### config.mk
export PLATFORM = asap7
export DESIGN_NAME = io_input_bank
export DESIGN_NICKNAME = d
export VERILOG_FILES = /design/src/rtl/io_in_pkg.sv /design/src/rtl/io_in_channel.sv /design/src/rtl/io_input_bank.sv
export SDC_FILE = /design/constraint.sdc
export NUM_CORES = 1
export LEC_CHECK = 0
export ABC_AREA = 1
export BUFFER_PORTS_ARGS = -buffer_cell BUFx4_ASAP7_75t_R
export CAP_MARGIN = 25
export CORE_ASPECT_RATIO = 1.2
export CORE_MARGIN = 1.2
export CORE_UTILIZATION = 54
export CORNER = TC
export CTS_CLUSTER_SIZE = 14
export DETAILED_ROUTE_END_ITERATION = 10
export HOLD_SLACK_MARGIN = 5.0
export PLACE_DENSITY = 0.79
export SYNTH_ARGS = -nofsm -noshare
export SYNTH_HDL_FRONTEND = slang
export SYNTH_SLANG_ARGS = --single-unit
### constraint.sdc
# times in ps, capacitances in fF
create_clock -name io_clk -period 640 [get_ports io_clk]
set_clock_uncertainty 20 [all_clocks]
set_input_delay 128 -clock io_clk [delete_from_list [all_inputs] [get_ports io_clk]]
set_output_delay 128 -clock io_clk [all_outputs]
set_load 2 [all_outputs]
### src/rtl/io_in_pkg.sv
// Shared address map and select decoding for the I/O input-port bank.
// Used by the bank top and its testbenches.
package io_in_pkg;

   localparam logic [5:0] IO_IN_PORT_BASE_SEL = 6'b110000;
   localparam logic [5:0] IO_IN_STATUS_SEL    = 6'b111111;
   localparam int         IO_IN_MAX_PORTS     = 8;

   typedef enum logic [1:0] {
      RD_NONE,
      RD_PORT,
      RD_STATUS
   } rd_kind_t;

   typedef struct packed {
      logic       valid;
      logic [2:0] idx;
   } port_sel_t;

   function automatic port_sel_t sel_to_port(
      input logic [5:0]  sel,
      input int unsigned num_ports
   );
      port_sel_t r;
      logic      in_window;
      in_window = (sel[5:3] == IO_IN_PORT_BASE_SEL[5:3]);
      r.idx     = sel[2:0];
      r.valid   = in_window && (32'(sel[2:0]) < num_ports);
      return r;
   endfunction

   function automatic rd_kind_t sel_to_kind(
      input logic [5:0]  sel,
      input int unsigned num_ports
   );
      port_sel_t p;
      rd_kind_t  k;
      p = sel_to_port(sel, num_ports);
      k = RD_NONE;
      if (sel == IO_IN_STATUS_SEL)
         k = RD_STATUS;
      else if (p.valid)
         k = RD_PORT;
      return k;
   endfunction

endpackage

### src/rtl/io_in_channel.sv
// One input channel: two-flop synchroniser, stability debouncer
// and a sticky change flag with set-over-clear priority.
module io_in_channel
   import io_in_pkg::*;
#(
   parameter int PORT_W     = 8,
   parameter int DEB_CYCLES = 4
) (
   input  logic              io_clk,
   input  logic              reset,
   input  logic [PORT_W-1:0] pin,
   input  logic              clr,
   output logic [PORT_W-1:0] value,
   output logic              flag
);

   localparam int CNT_W = $clog2(DEB_CYCLES + 1);
   localparam logic [CNT_W-1:0] CNT_LAST = CNT_W'(DEB_CYCLES - 1);
   localparam logic [CNT_W-1:0] CNT_ONE  = CNT_W'(1);

   logic [PORT_W-1:0] ff1;
   logic [PORT_W-1:0] sync;
   logic [PORT_W-1:0] cand;
   logic [PORT_W-1:0] latched;
   logic [CNT_W-1:0]  cnt;
   logic              flag_q;

   logic              moved;
   logic              pending;
   logic              fire;

   assign moved   = (sync != cand);
   assign pending = !moved && (cand != latched);
   assign fire    = pending && (cnt == CNT_LAST);

   always_ff @(posedge io_clk or posedge reset) begin
      if (reset) begin
         ff1     <= '0;
         sync    <= '0;
         cand    <= '0;
         latched <= '0;
         cnt     <= '0;
         flag_q  <= 1'b0;
      end else begin
         ff1  <= pin;
         sync <= ff1;
         // any wander at the sync stage restarts the window
         if (moved) begin
            cand <= sync;
            cnt  <= '0;
         end else if (pending) begin
            if (fire) begin
               latched <= cand;
               cnt     <= '0;
            end else begin
               cnt <= cnt + CNT_ONE;
            end
         end else begin
            cnt <= '0;
         end
         if (fire)
            flag_q <= 1'b1;
         else if (clr)
            flag_q <= 1'b0;
      end
   end

   assign value = latched;
   assign flag  = flag_q;

endmodule

### src/rtl/io_input_bank.sv
// Memory-mapped input-port bank: NUM_PORTS debounced channels,
// read-to-clear status register and level interrupt.
module io_input_bank
   import io_in_pkg::*;
#(
   parameter int NUM_PORTS  = 4,
   parameter int PORT_W     = 8,
   parameter int DEB_CYCLES = 4
) (
   input  logic                        io_clk,
   input  logic                        reset,
   input  logic [31:0]                 addr,
   input  logic                        io_rd,
   input  logic [NUM_PORTS*PORT_W-1:0] in_port,
   output logic [31:0]                 io_read_data,
   output logic                        io_irq
);

   logic [5:0]                         sel;
   logic                               clr;
   logic [NUM_PORTS-1:0]               flags;
   logic [NUM_PORTS-1:0][PORT_W-1:0]   values;
   port_sel_t                          psel;
   rd_kind_t                           kind;
   logic                               unused_addr;

   assign sel         = addr[7:2];
   assign unused_addr = ^{addr[31:8], addr[1:0]};
   assign clr         = io_rd && (sel == IO_IN_STATUS_SEL);

   for (genvar g = 0; g < NUM_PORTS; g++) begin : g_ch
      io_in_channel #(
         .PORT_W     (PORT_W),
         .DEB_CYCLES (DEB_CYCLES)
      ) u_ch (
         .io_clk (io_clk),
         .reset  (reset),
         .pin    (in_port[g*PORT_W +: PORT_W]),
         .clr    (clr),
         .value  (values[g]),
         .flag   (flags[g])
      );
   end

   always_comb begin
      psel         = sel_to_port(sel, NUM_PORTS);
      kind         = sel_to_kind(sel, NUM_PORTS);
      io_read_data = '0;
      unique case (kind)
         RD_STATUS: io_read_data[NUM_PORTS-1:0] = flags;
         RD_PORT: begin
            for (int i = 0; i < NUM_PORTS; i++) begin
               if (psel.idx == 3'(i))
                  io_read_data[PORT_W-1:0] = values[i];
            end
         end
         default: io_read_data = '0;
      endcase
   end

   // driven only by flag registers, so addr activity cannot glitch it
   assign io_irq = |flags;

endmodule

### Yosys cells after proc, flatten, opt, wreduce, memory -nomap -nowiden

Cells that the tools add are included.

* input port bits: 67
* word-level logic and storage cells: 101
* register bits after elaboration: 144

* reduce and logical (&&, ||, !) cells: 24
* multiplexer cells: 25
* bitwise operators: 4
* $lt $le $gt $ge: 1
* add/subtract/negate cells: 4
* equal/unequal tests: 19

Operators by type and width (number)
* inequality test 8 bit: 8
* two-way mux 3 bit: 12
* two-way mux 8 bit: 4
* equality test 3 x 2 -> 1 bit (second input constant): 6
* adder 3 x 1 -> 3 bit (second input constant): 4
* AND reduction 3 bit: 4
* logical AND 1 bit: 10
* one-hot mux 4 bit (2 select lines): 1
* nonzero test 2 bit: 4
* equality test 6 bit (second input constant): 1
* two-way mux 1 bit: 6
* logical NOT 1 bit: 4
* two-way mux 4 bit: 1
* inverter 1 bit: 4
* OR reduction 4 bit: 1
* equality test 3 x 1 -> 1 bit (second input constant): 1
* equality test 3 bit (second input constant): 1
* logical NOT 3 bit: 1
* < comparator 3 bit (second input constant): 1
* equality test 2 x 1 -> 1 bit (second input constant): 1
* equality test 2 bit (second input constant): 1
* two-way mux 2 bit: 1

### Depth between registers and ports, before layout

Gate-level depths: netlist of the first run.

* depth after elaboration: 7
* gate-level depth with buffers: 7
* gate-level depth less buffers: 7

### Cells and area by module

A second synthesis of the first run with hierarchy kept.

* cells, all modules: 703
* area, all modules: 112.995 um^2

Modules (own cells, without submodules)
* io_in_channel at g_ch[1].u_ch ...: instances 3, seq. area each 13.647 um^2, cells each 152, area an instance 25.807 um^2
* io_in_channel at g_ch[0].u_ch: instances 1, seq. area each 13.647 um^2, cells each 153, area an instance 25.413 um^2
* io_input_bank: instances 1, seq. area each 0.000 um^2, cells each 94, area an instance 10.162 um^2

### Least setup slack after synthesis of the first run

No wires, ideal clock.

* kind: in2out
* start: in addr[4]
* end: out io_read_data[0]
* path buffers: 0
* path slack: 256.9 ps
* arrival: 235.1 ps
* cell stages on the path: 5
* cell sequence: INVx1 > AND3x1 > AO22x1 > OAI21x1 > OAI21x1

* cells in the longest elaborated chain, start to end: 6
* elaborated cells between the ends (all ways): 16
* classes of those cells: order compare: 1; eq/ne: 6; mux: 7; reduce/logical: 2

Ends and longest elaborated chain
* start: declaration: RTL line io_input_bank.sv:12 `input logic [31:0] addr,`
* < comparator 3 bit or logical NOT 3 bit (tied branches): RTL line io_in_pkg.sv:28, io_input_bank.sv:53
* logical AND 1 bit or two-way mux 8 bit (tied branches): RTL line io_in_pkg.sv:28, io_input_bank.sv:53
* two-way mux 1 bit or two-way mux 8 bit (tied branches): RTL line io_in_pkg.sv:42, io_input_bank.sv:53
* two-way mux 2 bit or two-way mux 8 bit (tied branches): RTL line io_in_pkg.sv:40, io_input_bank.sv:53
* equality test 2 x 1 -> 1 bit (tied with other cells): RTL line io_input_bank.sv:49 `unique case (kind)`
* one-hot mux 4 bit (2 select lines) (*): RTL line io_input_bank.sv:49
* end: declaration: RTL line io_input_bank.sv:15 `output logic [31:0] io_read_data,`

Mark *: on every way between the ends. The rest lies on a longest branch, timed or not.

### Worst setup path after layout of the first run

Same ends and word-level chain as after synthesis.

==> flow_summary_export.csv, run 1 <==
group,metric,value,unit
run_status,status,"finished clean",
critical_path,cp.arrival,307,ps
critical_path,reg2regPathDepth,5,
routing,final_antenna_net_count,0,
floorplan,die_w,15.19,um
floorplan,initial_core_util,0.5504,
grt,grt_overflow,0,
grt,grt_pass1_wl,2545,um
sta,tns,0,ps
critical_path,cp-start-kind,"input pin",
routing,post_drt_wl_per_cell,1.505,um
sta,period_share,0.7110,
floorplan,die_area,269.7,sq um
synthesis,synth_top_area_cell,"DFFASRHQNx1",
clock_network,postCtsHoldBufs,0,
routing,vias,5731,
placed_design,post-dp-hpwl,1136,um
synthesis,yosysMostFrequentCell,"DFFASRHQNx1",
sta,fin_crit,455.1,ps
critical_path,critical_path_class,"in -> out",
floorplan,dieHeight,17.75,um
pwr,powerDensity,4214,mW/mm^2
critical_path,cp.required,492,ps
critical_path,end_kind,"output port",
routing,drtIter0Drc,104,
layout,num_antenna_cells,0,
clock_network,cts_setup_buffers,0,
routing,routed_via_density,5.725,
synthesis,ys_ff_latch,144,
routing,wirelength,1507,um
pwr,cellLeakagePower,0.07791,uW
worst_hold_path,holdPathStages,1,
clock_network,h-tree-depth,4,
clock_network,root_buffer,"BUFx4",
floorplan,rows,56,
clock_network,clockBufferDepth,2,
floorplan,io_pins,100,
placed_design,port-buffer-count,49,
layout,multi_input_area,43.16,sq um
synthesis,synthTopCellsByCount,"DFFASRHQNx1, INVx1, NAND2x1",
routing,first_pass_iters,4,
sta,hold_violations,0,
sta,relSlewSlack,0.2497,
sta,grt_setup_unrepaired,"no",
synthesis,synth_area_per_cell,0.1585,sq um
clock_network,cts_tree,"done",
clock_network,cts.clk_slew.worst_paths,15,ps
synthesis,synth-async-reset-ratio,1.000,
pwr,total_power,528.4,uW
sta,max_freq,2198,MHz
synthesis,mappedNetlistArea,106.1,sq um
synthesis,synth_cells,669,
synthesis,synth_top_area_frac,0.5147,
grt,track_usage,0.07297,
grt,grt_pass1_vias,5545,
run,cap_violations,0,
synthesis,yosysWarnings,1,
synthesis,ys.flop_type,"DFFASRHQNx1",
sta,worst_pin_slew,240.1,ps
grt,grt_max_degree,88,
synthesis,ys_types,25,
clock_network,clock-sinks,144,
layout,seqCellArea,54.59,sq um
clock_network,cts_buffers,17,
sta,finalSetupViolCount,0,
layout,layout-drive-gt1-share,0.2351,
layout,area_delta_synth_final,18.23,%
floorplan,coreArea,192.7,sq um
pwr,ir_drop,2.045,mV
placed_design,gp_congestion,0.5379,
synthesis,ys_seq_area_frac,0.5147,
sta,maxSlewViolCount,0,
layout,fin_nets,945,
worst_hold_path,hold_class,"reg -> reg",
critical_path,path_max_fanout,8,
routing,drc,0,
synthesis,synthTopCellsByArea,"DFFASRHQNx1, XOR2x2, NAND2x1",
clock_network,clkLatencyLatePin,85,ps
layout,fillers,949,
clock_network,cts_resized,0,
-- report_power, final --
group,switching [uW],internal [uW],total [uW]
clock network,108,148,255
logic,31.9,29.0,60.9
registers,11.0,201,212
-- final cells by class --
cell class,count,share of cell area
Multi-Input combinational cell,354,0.3442
Clock inverter,8,0.009767
Inverter,143,0.05023
Tap cell,112,0.02605
Tie cell,168,0.05860
Timing Repair Buffer,50,0.04105
Sequential cell,144,0.4353
Clock buffer,22,0.03477
-- per-layer routing --
layer / share of wire / wire [um] / global-route usage
M2: 0.34 / 512 / 0.1520
M6: 0 / 0 / 0
M3: 0.53 / 805 / 0.1526
M5: 0.029 / 44 / 0.02124
M4: 0.096 / 145 / 0.03191
M7: 0 / 0 / 0
-- state kept, by name (all words and copies together), names as in the netlist --
| name | flops |
|---|---|
| g_ch.u_ch.value | 32 |
| g_ch.u_ch.ff1 | 32 |
| g_ch.u_ch.sync | 32 |
| g_ch.u_ch.flag | 4 |
| g_ch.u_ch.cand | 32 |
| g_ch.u_ch.cnt | 12 |
-- metrics by stage --
| stage | std cells | setup WS (ps) | hold slack (ps) | instance area [sq um] | utilization |
|---|---|---|---|---|---|
| 6_report | 1001 | 184.9 | 22.16 | 125.4 | 0.6507 |
| 5_1_grt | 1001 | 176.3 | 23.76 | 125.4 | 0.6507 |
| 4_1_cts | 1001 | 187.8 | 22.53 | 125.4 | 0.6507 |
| 3_5_place_dp | 971 | 188.1 | 26.91 | 119.8 | 0.6217 |
| 3_3_place_gp | 971 | 190.5 | 26.67 | 119.8 | 0.6217 |
| 2_1_floorplan | 835 | 102.3 | 26.63 | 113.3 | - |
-- layout by cell type (no fill, tap or decap) --
cell,n
NOR2x1,45
INVx1,142
XNOR2x2,32
INVx6,2
BUFx4,50
OAI21x1,41
XOR2x1,2
XOR2x2,54
TIELOx1,24
NAND3x1,33
AO22x1,16
NOR2x2,10
INVx5,1
TIEHIx1,144
OAI22x1,4
BUFx8,1
INVx3,1
INVx4,3
OA21x2,4
OR5x1,1
CKINVDCx5p33,2
AND3x2,3
AOI21x1,1
DFFASRHQNx1,144
NAND2x1,72
BUFx10,20
OR3x1,2
OR2x2,3
NAND2x2,8
AND3x1,9
BUFx6f,1
AND2x2,14
-- critical path: stages --
cell	delay (ps)
BUFx4	24
INVx1	19
AND3x1	44
AO22x1	32
OAI21x1	13
OAI21x1	14
BUFx4	31
-- final timing paths --
path | startpoint | end | slack (ps)
setup / recovery | addr[4] | io_read_data[0] | 185
hold / removal | g_ch[0].u_ch.ff1[2]$_DFF_PP0_ | g_ch[0].u_ch.sync[2]$_DFF_PP0_ | 22
setup reg to reg | g_ch[0].u_ch.cnt[2]$_DFF_PP0_ | g_ch[0].u_ch.value[1]$_DFFE_PP0P_ | 335
hold reg to reg | g_ch[0].u_ch.ff1[2]$_DFF_PP0_ | g_ch[0].u_ch.sync[2]$_DFF_PP0_ | 22
max in group asynchronous | reset | g_ch[0].u_ch.ff1[1]$_DFF_PP0_ | 393
min in group asynchronous | reset | g_ch[3].u_ch.ff1[5]$_DFF_PP0_ | 59
-- cells by family after synthesis --
| logic type | count (synthesis) | share of synthesized area |
|---|---|---|
| xor gates and xnor gates | 88 | 0.1334 |
| AOI/OAI and AO/OA | 66 | 0.07534 |
| DFF | 144 | 0.5147 |
| buffers and inverters | 169 | 0.07754 |
| other | 2 | 0.0008249 |
| and+or+nand+nor | 200 | 0.1982 |
Power figures use the tool's default switching activity.
==> run 2: changes to the inputs <==
==> constraint.sdc (replaced) <==
# times in ps, capacitances in fF
create_clock -name io_clk -period 460 [get_ports io_clk]
set_clock_uncertainty 20 [all_clocks]
set_input_delay 92 -clock io_clk [delete_from_list [all_inputs] [get_ports io_clk]]
set_output_delay 92 -clock io_clk [all_outputs]
set_load 2 [all_outputs]
==> run 2 against run 1 <==
  * Count of clock-buffer cells in the layout is 1 lower
  * Sequential share of layout area is 0.73 points lower
  * Power is 37% higher
  * Routed wire length hardly changed
  * Critical path depth stayed put
  * Critical path type unchanged
  * Highest routed layer unchanged
==> flow_summary_export.csv, run 2 (synthesis gave the netlist of run 1 again) <==
group,metric,value,unit
pwr,ir_drop,2.208,mV
floorplan,die_area,269.7,sq um
floorplan,dieHeight,17.75,um
routing,wl_m2,512,um
routing,wirelength,1506,um
pwr,p_sw,211.2,uW
critical_path,end_kind,"output port",
sta,max_freq,2630,MHz
grt,grt_overflow,0,
grt,grt_pass1_wl,2534,um
sta,maxSlewViolCount,0,
clock_network,postCtsHoldBufs,32,
critical_path,cp.arrival,268,ps
routing,post_drt_wl_per_cell,1.454,um
routing,drc,0,
run_status,status,"finished clean",
grt,grtUsagem2,0.1495,
floorplan,die_w,15.19,um
run,cap_violations,0,
clock_network,h-tree-depth,4,
critical_path,reg2regPathDepth,4,
layout,area_delta_synth_final,20.24,%
layout,layout.cells.non_filler,1036,
critical_path,slowest_stage,"AND3x1",
routing,final_antenna_net_count,0,
floorplan,initial_core_util,0.5504,
grt,grt_pass1_vias,5712,
placed_design,gp_congestion,0.5422,
grt,grt_max_degree,66,
floorplan,rows,56,
routing,wl_m3,795,um
sta,tns,0,ps
critical_path,r2r_setup_slack,155,ps
critical_path,reg2reg_from,"g_ch[0].u_ch.cnt[0]$_DFF_PP0_",
pwr,p_seq_frac,0.406,
worst_hold_path,hold_class,"in -> async",
grt,use_m3,0.1507,
grt,grt_busiest_layer,"M3",
layout,fin_nets,979,
layout,layout-drive-gt1-share,0.2641,
clock_network,root_buffer,"BUFx4",
sta,period_share,0.8266,
placed_design,port-buffer-count,49,
pwr,total_power,725.7,uW
critical_path,regToRegEndpoint,"g_ch[0].u_ch.value[6]$_DFFE_PP0P_",
critical_path,cp.required,348,ps
sta,grt_setup_unrepaired,"no",
critical_path,max_stage_delay,43,ps
clock_network,cts.clk_slew.worst_paths,15,ps
grt,grt_use_m4,0.03102,
critical_path,critical_path_buf_inv_count,3,
routing,wl_m4,152,um
critical_path,crit_family,"buffers and inverters",
pwr,combinationalPowerShare,0.124,
routing,drtIter0Drc,68,
clock_network,clkLatencyLatePin,85,ps
critical_path,path_max_fanout,8,
clock_network,cts_resized,0,
pwr,netSwitchingFraction,0.2910,
layout,fillers,966,
sta,hold_violations,0,
clock_network,cts_tree,"done",
clock_network,cts_buffers,17,
pwr,clkPwrFrac,0.470,
clock_network,clockBufferDepth,2,
critical_path,critical_path_class,"in -> out",
clock_network,cts_setup_buffers,0,
layout,multi_input_area,43.16,sq um
floorplan,io_pins,100,
floorplan,coreArea,192.7,sq um
routing,first_pass_iters,3,
critical_path,cp-endpoint,"io_read_data[1]",
layout,final_cell_mix,"DFFASRHQNx1, TIEHIx1, INVx1",
pwr,cellLeakagePower,0.07993,uW
critical_path,crit_start,"addr[4]",
sta,fin_crit,380.2,ps
grt,track_usage,0.07236,
critical_path,crit_chain,"BUFx4 -> INVx1 -> AND3x1 -> AO22x1 -> OAI21x1 -> OAI21x1 -> BUFx4",
sta,worst_pin_slew,140.0,ps
critical_path,cp-start-kind,"input pin",
pwr,cellInternalPower,514.4,uW
clock_network,clock-sinks,144,
critical_path,crit_cells,7,
sta,relSlewSlack,0.5624,
placed_design,post-dp-hpwl,1138,um
sta,finalSetupViolCount,0,
pwr,powerDensity,5691,mW/mm^2
layout,seqCellArea,54.59,sq um
routing,vias,5808,
placed_design,dp.cells,972,
routing,routed_via_density,5.606,
layout,num_antenna_cells,0,
==> run 2: layout make-up <==
| type | count | share of cell area |
|---|---|---|
| Inverter | 143 | 0.04939 |
| Multi-Input combinational cell | 354 | 0.3384 |
| Timing Repair Buffer | 84 | 0.06037 |
| Tap cell | 112 | 0.02561 |
| Tie cell | 168 | 0.05763 |
| Clock buffer | 21 | 0.03156 |
| Sequential cell | 144 | 0.4281 |
| Clock inverter | 10 | 0.008918 |
==> run 2: per-layer routing <==
metal,up-vias,share of wire
M3,248,0.53
M4,50,0.10
M1,2298,-
M7,-,0
M5,0,0.030
M6,0,0
M2,3212,0.34
==> run 2: worst min-delay path by stage <==
stage,cells after the start,slack [ps],startpoint,to
after floorplan,1,27,g_ch[0].u_ch.ff1[0]$_DFF_PP0_,g_ch[0].u_ch.sync[0]$_DFF_PP0_
after global placement,1,27,g_ch[3].u_ch.ff1[4]$_DFF_PP0_,g_ch[3].u_ch.sync[4]$_DFF_PP0_
after detailed placement,1,27,g_ch[0].u_ch.ff1[5]$_DFF_PP0_,g_ch[0].u_ch.sync[5]$_DFF_PP0_
after CTS,2,10,in_port[13],g_ch[1].u_ch.ff1[5]$_DFF_PP0_
after global routing,2,5,in_port[9],g_ch[1].u_ch.ff1[1]$_DFF_PP0_
final,2,9,reset,g_ch[1].u_ch.ff1[0]$_DFF_PP0_
==> run 2: worst register-to-register path: cells and delay by family, from the launching register on <==
kind / cells / stage delay [ps]
buf+inv: 1 / 81
flops: 1 / 71
simple gates: 3 / 112
==> run 2: power groups by stage <==
stage	Combinational [uW]	Sequential (uW)	Clock, uW
after floorplan	73.4	299	0
after global placement	83.8	301	0
after detailed placement	84.7	301	0
after CTS	89.6	295	344
after global routing	95.3	296	355
final	89.9	295	341
==> run 2: stage by stage <==
| stage | setup slack [ps] | hold WS (ps) | utilization | area, sq um |
|---|---|---|---|---|
| 6_report | 79.78 | 9.340 | 0.6618 | 127.5 |
| 5_1_grt | 71.76 | 5.193 | 0.6618 | 127.5 |
| 4_1_cts | 81.75 | 9.903 | 0.6614 | 127.4 |
| 3_5_place_dp | 81.99 | 27.14 | 0.6225 | 120.0 |
| 3_3_place_gp | 83.47 | 26.65 | 0.6225 | 120.0 |
| 2_1_floorplan | 148.9 | 26.63 | - | 113.3 |
==> run 3: changes to the inputs <==
==> constraint.sdc (replaced) <==
# times in ps, capacitances in fF
create_clock -name io_clk -period 355 [get_ports io_clk]
set_clock_uncertainty 20 [all_clocks]
set_input_delay 71 -clock io_clk [delete_from_list [all_inputs] [get_ports io_clk]]
set_output_delay 71 -clock io_clk [all_outputs]
set_load 2 [all_outputs]
==> run 3 against run 2 <==
  * Sequential cell count did not move
  * Power grew 32%
  * Combinational power is 42% higher
  * Largest cell class unchanged
  * Highest routed layer unchanged
==> flow_summary_export.csv, run 3 (synthesis gave the netlist of run 1 again) <==
group,metric,value,unit
pwr,p_sw,290.3,uW
critical_path,max_stage_delay,61,ps
clock_network,clock-sinks,144,
floorplan,io_pins,100,
worst_hold_path,holdPathStages,3,
pwr,clkPwrFrac,0.468,
placed_design,post-dp-hpwl,1183,um
critical_path,regToRegEndpoint,"g_ch[2].u_ch.cnt[2]$_DFF_PP0_",
layout,final_cell_mix,"DFFASRHQNx1, TIEHIx1, INVx1",
floorplan,dieHeight,17.75,um
critical_path,cp-start-kind,"flop",
layout,area_delta_synth_final,26.35,%
clock_network,h-tree-depth,4,
floorplan,die_w,15.19,um
critical_path,cp-endpoint,"io_read_data[1]",
placed_design,gp_congestion,0.5340,
clock_network,root_buffer,"BUFx4",
routing,final_antenna_net_count,0,
layout,finish.utilization,0.6954,
critical_path,cp.arrival,256,ps
layout,num_antenna_cells,0,
grt,track_usage,0.07903,
pwr,cellInternalPower,668.3,uW
floorplan,initial_core_util,0.5504,
critical_path,reg2reg_from,"g_ch[2].u_ch.cand[3]$_DFFE_PP0P_",
floorplan,coreArea,192.7,sq um
sta,max_freq,2883,MHz
sta,maxSlewViolCount,0,
layout,layout-drive-gt1-share,0.3287,
clock_network,clockBufferDepth,2,
grt,grt_pass1_vias,5967,
layout,fin_nets,1055,
critical_path,critical_path_class,"reg -> out",
critical_path,end_kind,"output port",
pwr,total_power,958.8,uW
run_status,status,"finished clean",
clock_network,cts.clk_slew.worst_paths,17,ps
pwr,powerDensity,7155,mW/mm^2
routing,vias,6205,
critical_path,reg2regPathDepth,6,
routing,drtIter0Drc,112,
pwr,p_seq_frac,0.398,
routing,wirelength,1674,um
pwr,netSwitchingFraction,0.3028,
grt,grt_pass1_wl,2775,um
routing,post_drt_wl_per_cell,1.504,um
routing,wl_m4,160,um
sta,relSlewSlack,0.5401,
routing,routed_via_density,5.575,
critical_path,crit_chain,"INVx1 -> AO22x1 -> OAI21x1 -> OAI21x1 -> BUFx4",
routing,wl_m3,913,um
floorplan,rows,56,
critical_path,critical_path_buf_inv_count,2,
grt,grt_max_degree,55,
critical_path,path_common_cell,"OAI21x1",
pwr,ir_drop,3.231,mV
grt,grt_overflow,0,
clock_network,cts_buffers,17,
routing,first_pass_iters,4,
routing,drc,0,
sta,worst_pin_slew,147.2,ps
critical_path,path_max_fanout,2,
clock_network,cts_tree,"done",
floorplan,die_area,269.7,sq um
sta,grt_setup_unrepaired,"yes",
run,cap_violations,0,
critical_path,slowest_stage,"DFFASRHQNx1",
routing,wl_m2,553,um
sta,period_share,0.9772,
clock_network,clkLatencyLatePin,85,ps
critical_path,r2r_setup_slack,66,ps
placed_design,port-buffer-count,49,
pwr,combinationalPowerShare,0.134,
sta,hold_violations,0,
pwr,cellLeakagePower,0.08821,uW
critical_path,crit_start,"g_ch[0].u_ch.value[1]$_DFFE_PP0P_",
layout,fillers,929,
critical_path,crit_cells,5,
worst_hold_path,hold_class,"in -> reg",
critical_path,crit_family,"compound AO/OA/AOI/OAI gates",
sta,fin_crit,346.9,ps
sta,finalSetupViolCount,0,
critical_path,cp.required,264,ps
run 3: tightest hold or removal path, cell delays in order:
cell and delay (ps):
BUFx2 15, BUFx4 24, BUFx2 18
run 3: worst min path at each step:
stage                                           to  slack [ps]                     startpoint
finish               g_ch[2].u_ch.ff1[6]$_DFF_PP0_           9                    in_port[22]
floorplan           g_ch[0].u_ch.sync[0]$_DFF_PP0_          27  g_ch[0].u_ch.ff1[0]$_DFF_PP0_
detailed placement  g_ch[3].u_ch.sync[5]$_DFF_PP0_          27  g_ch[3].u_ch.ff1[5]$_DFF_PP0_
global placement    g_ch[2].u_ch.sync[4]$_DFF_PP0_          27  g_ch[2].u_ch.ff1[4]$_DFF_PP0_
global route         g_ch[2].u_ch.ff1[4]$_DFF_PP0_           5                    in_port[20]
CTS                  g_ch[1].u_ch.ff1[5]$_DFF_PP0_           5                    in_port[13]
run 3: routing by layer:
metal / vias up / part of all wire / track usage
M1: 2453 / - / -
M2: 3424 / 0.33 / 0.1634
M7: - / 0 / 0
M6: 0 / 0 / 0
M4: 46 / 0.096 / 0.03014
M5: 0 / 0.029 / 0.02377
M3: 282 / 0.55 / 0.1690
run 3: through the flow:
stage	hold slack (ps)	setup WS, ps	setup TNS (ps)	area (sq um)	cells
detailed placement	26.91	18.34	0	120.2	974
floorplan	26.63	77.76	0	113.3	835
global route	5.103	-1.628	-1.692	134.0	1113
finish	8.643	8.110	0	134.0	1113
CTS	5.067	1.451	0	131.1	1078
global placement	26.68	21.22	0	120.2	974
run 3: area by class of cell:
| cell class | instances | area [sq um] | area share |
|---|---|---|---|
| Sequential cell | 144 | 54.59 | 0.4074 |
| Inverter | 143 | 6.415 | 0.04787 |
| Tie cell | 168 | 7.348 | 0.05484 |
| Clock buffer | 20 | 3.820 | 0.02851 |
| Multi-Input combinational cell | 354 | 43.16 | 0.3221 |
| Clock inverter | 12 | 1.837 | 0.01371 |
| Tap cell | 112 | 3.266 | 0.02437 |
| Timing Repair Buffer | 160 | 13.57 | 0.1013 |
run 3: timing repair:
action	CTS	global route
hold buffers	70	20
endpoints found under the hold margin	59	20
setup buffers	2	15
resized for setup	0	8
endpoints found under the setup margin	2	4
run 3: power groups by stage:
stage | Combinational [uW] | Clock [uW] | Sequential, uW
2_1_floorplan | 95.1 | 0 | 388
3_3_place_gp | 109 | 0 | 390
3_5_place_dp | 110 | 0 | 390
4_1_cts | 123 | 455 | 382
5_1_grt | 135 | 470 | 384
6_report | 128 | 449 | 382
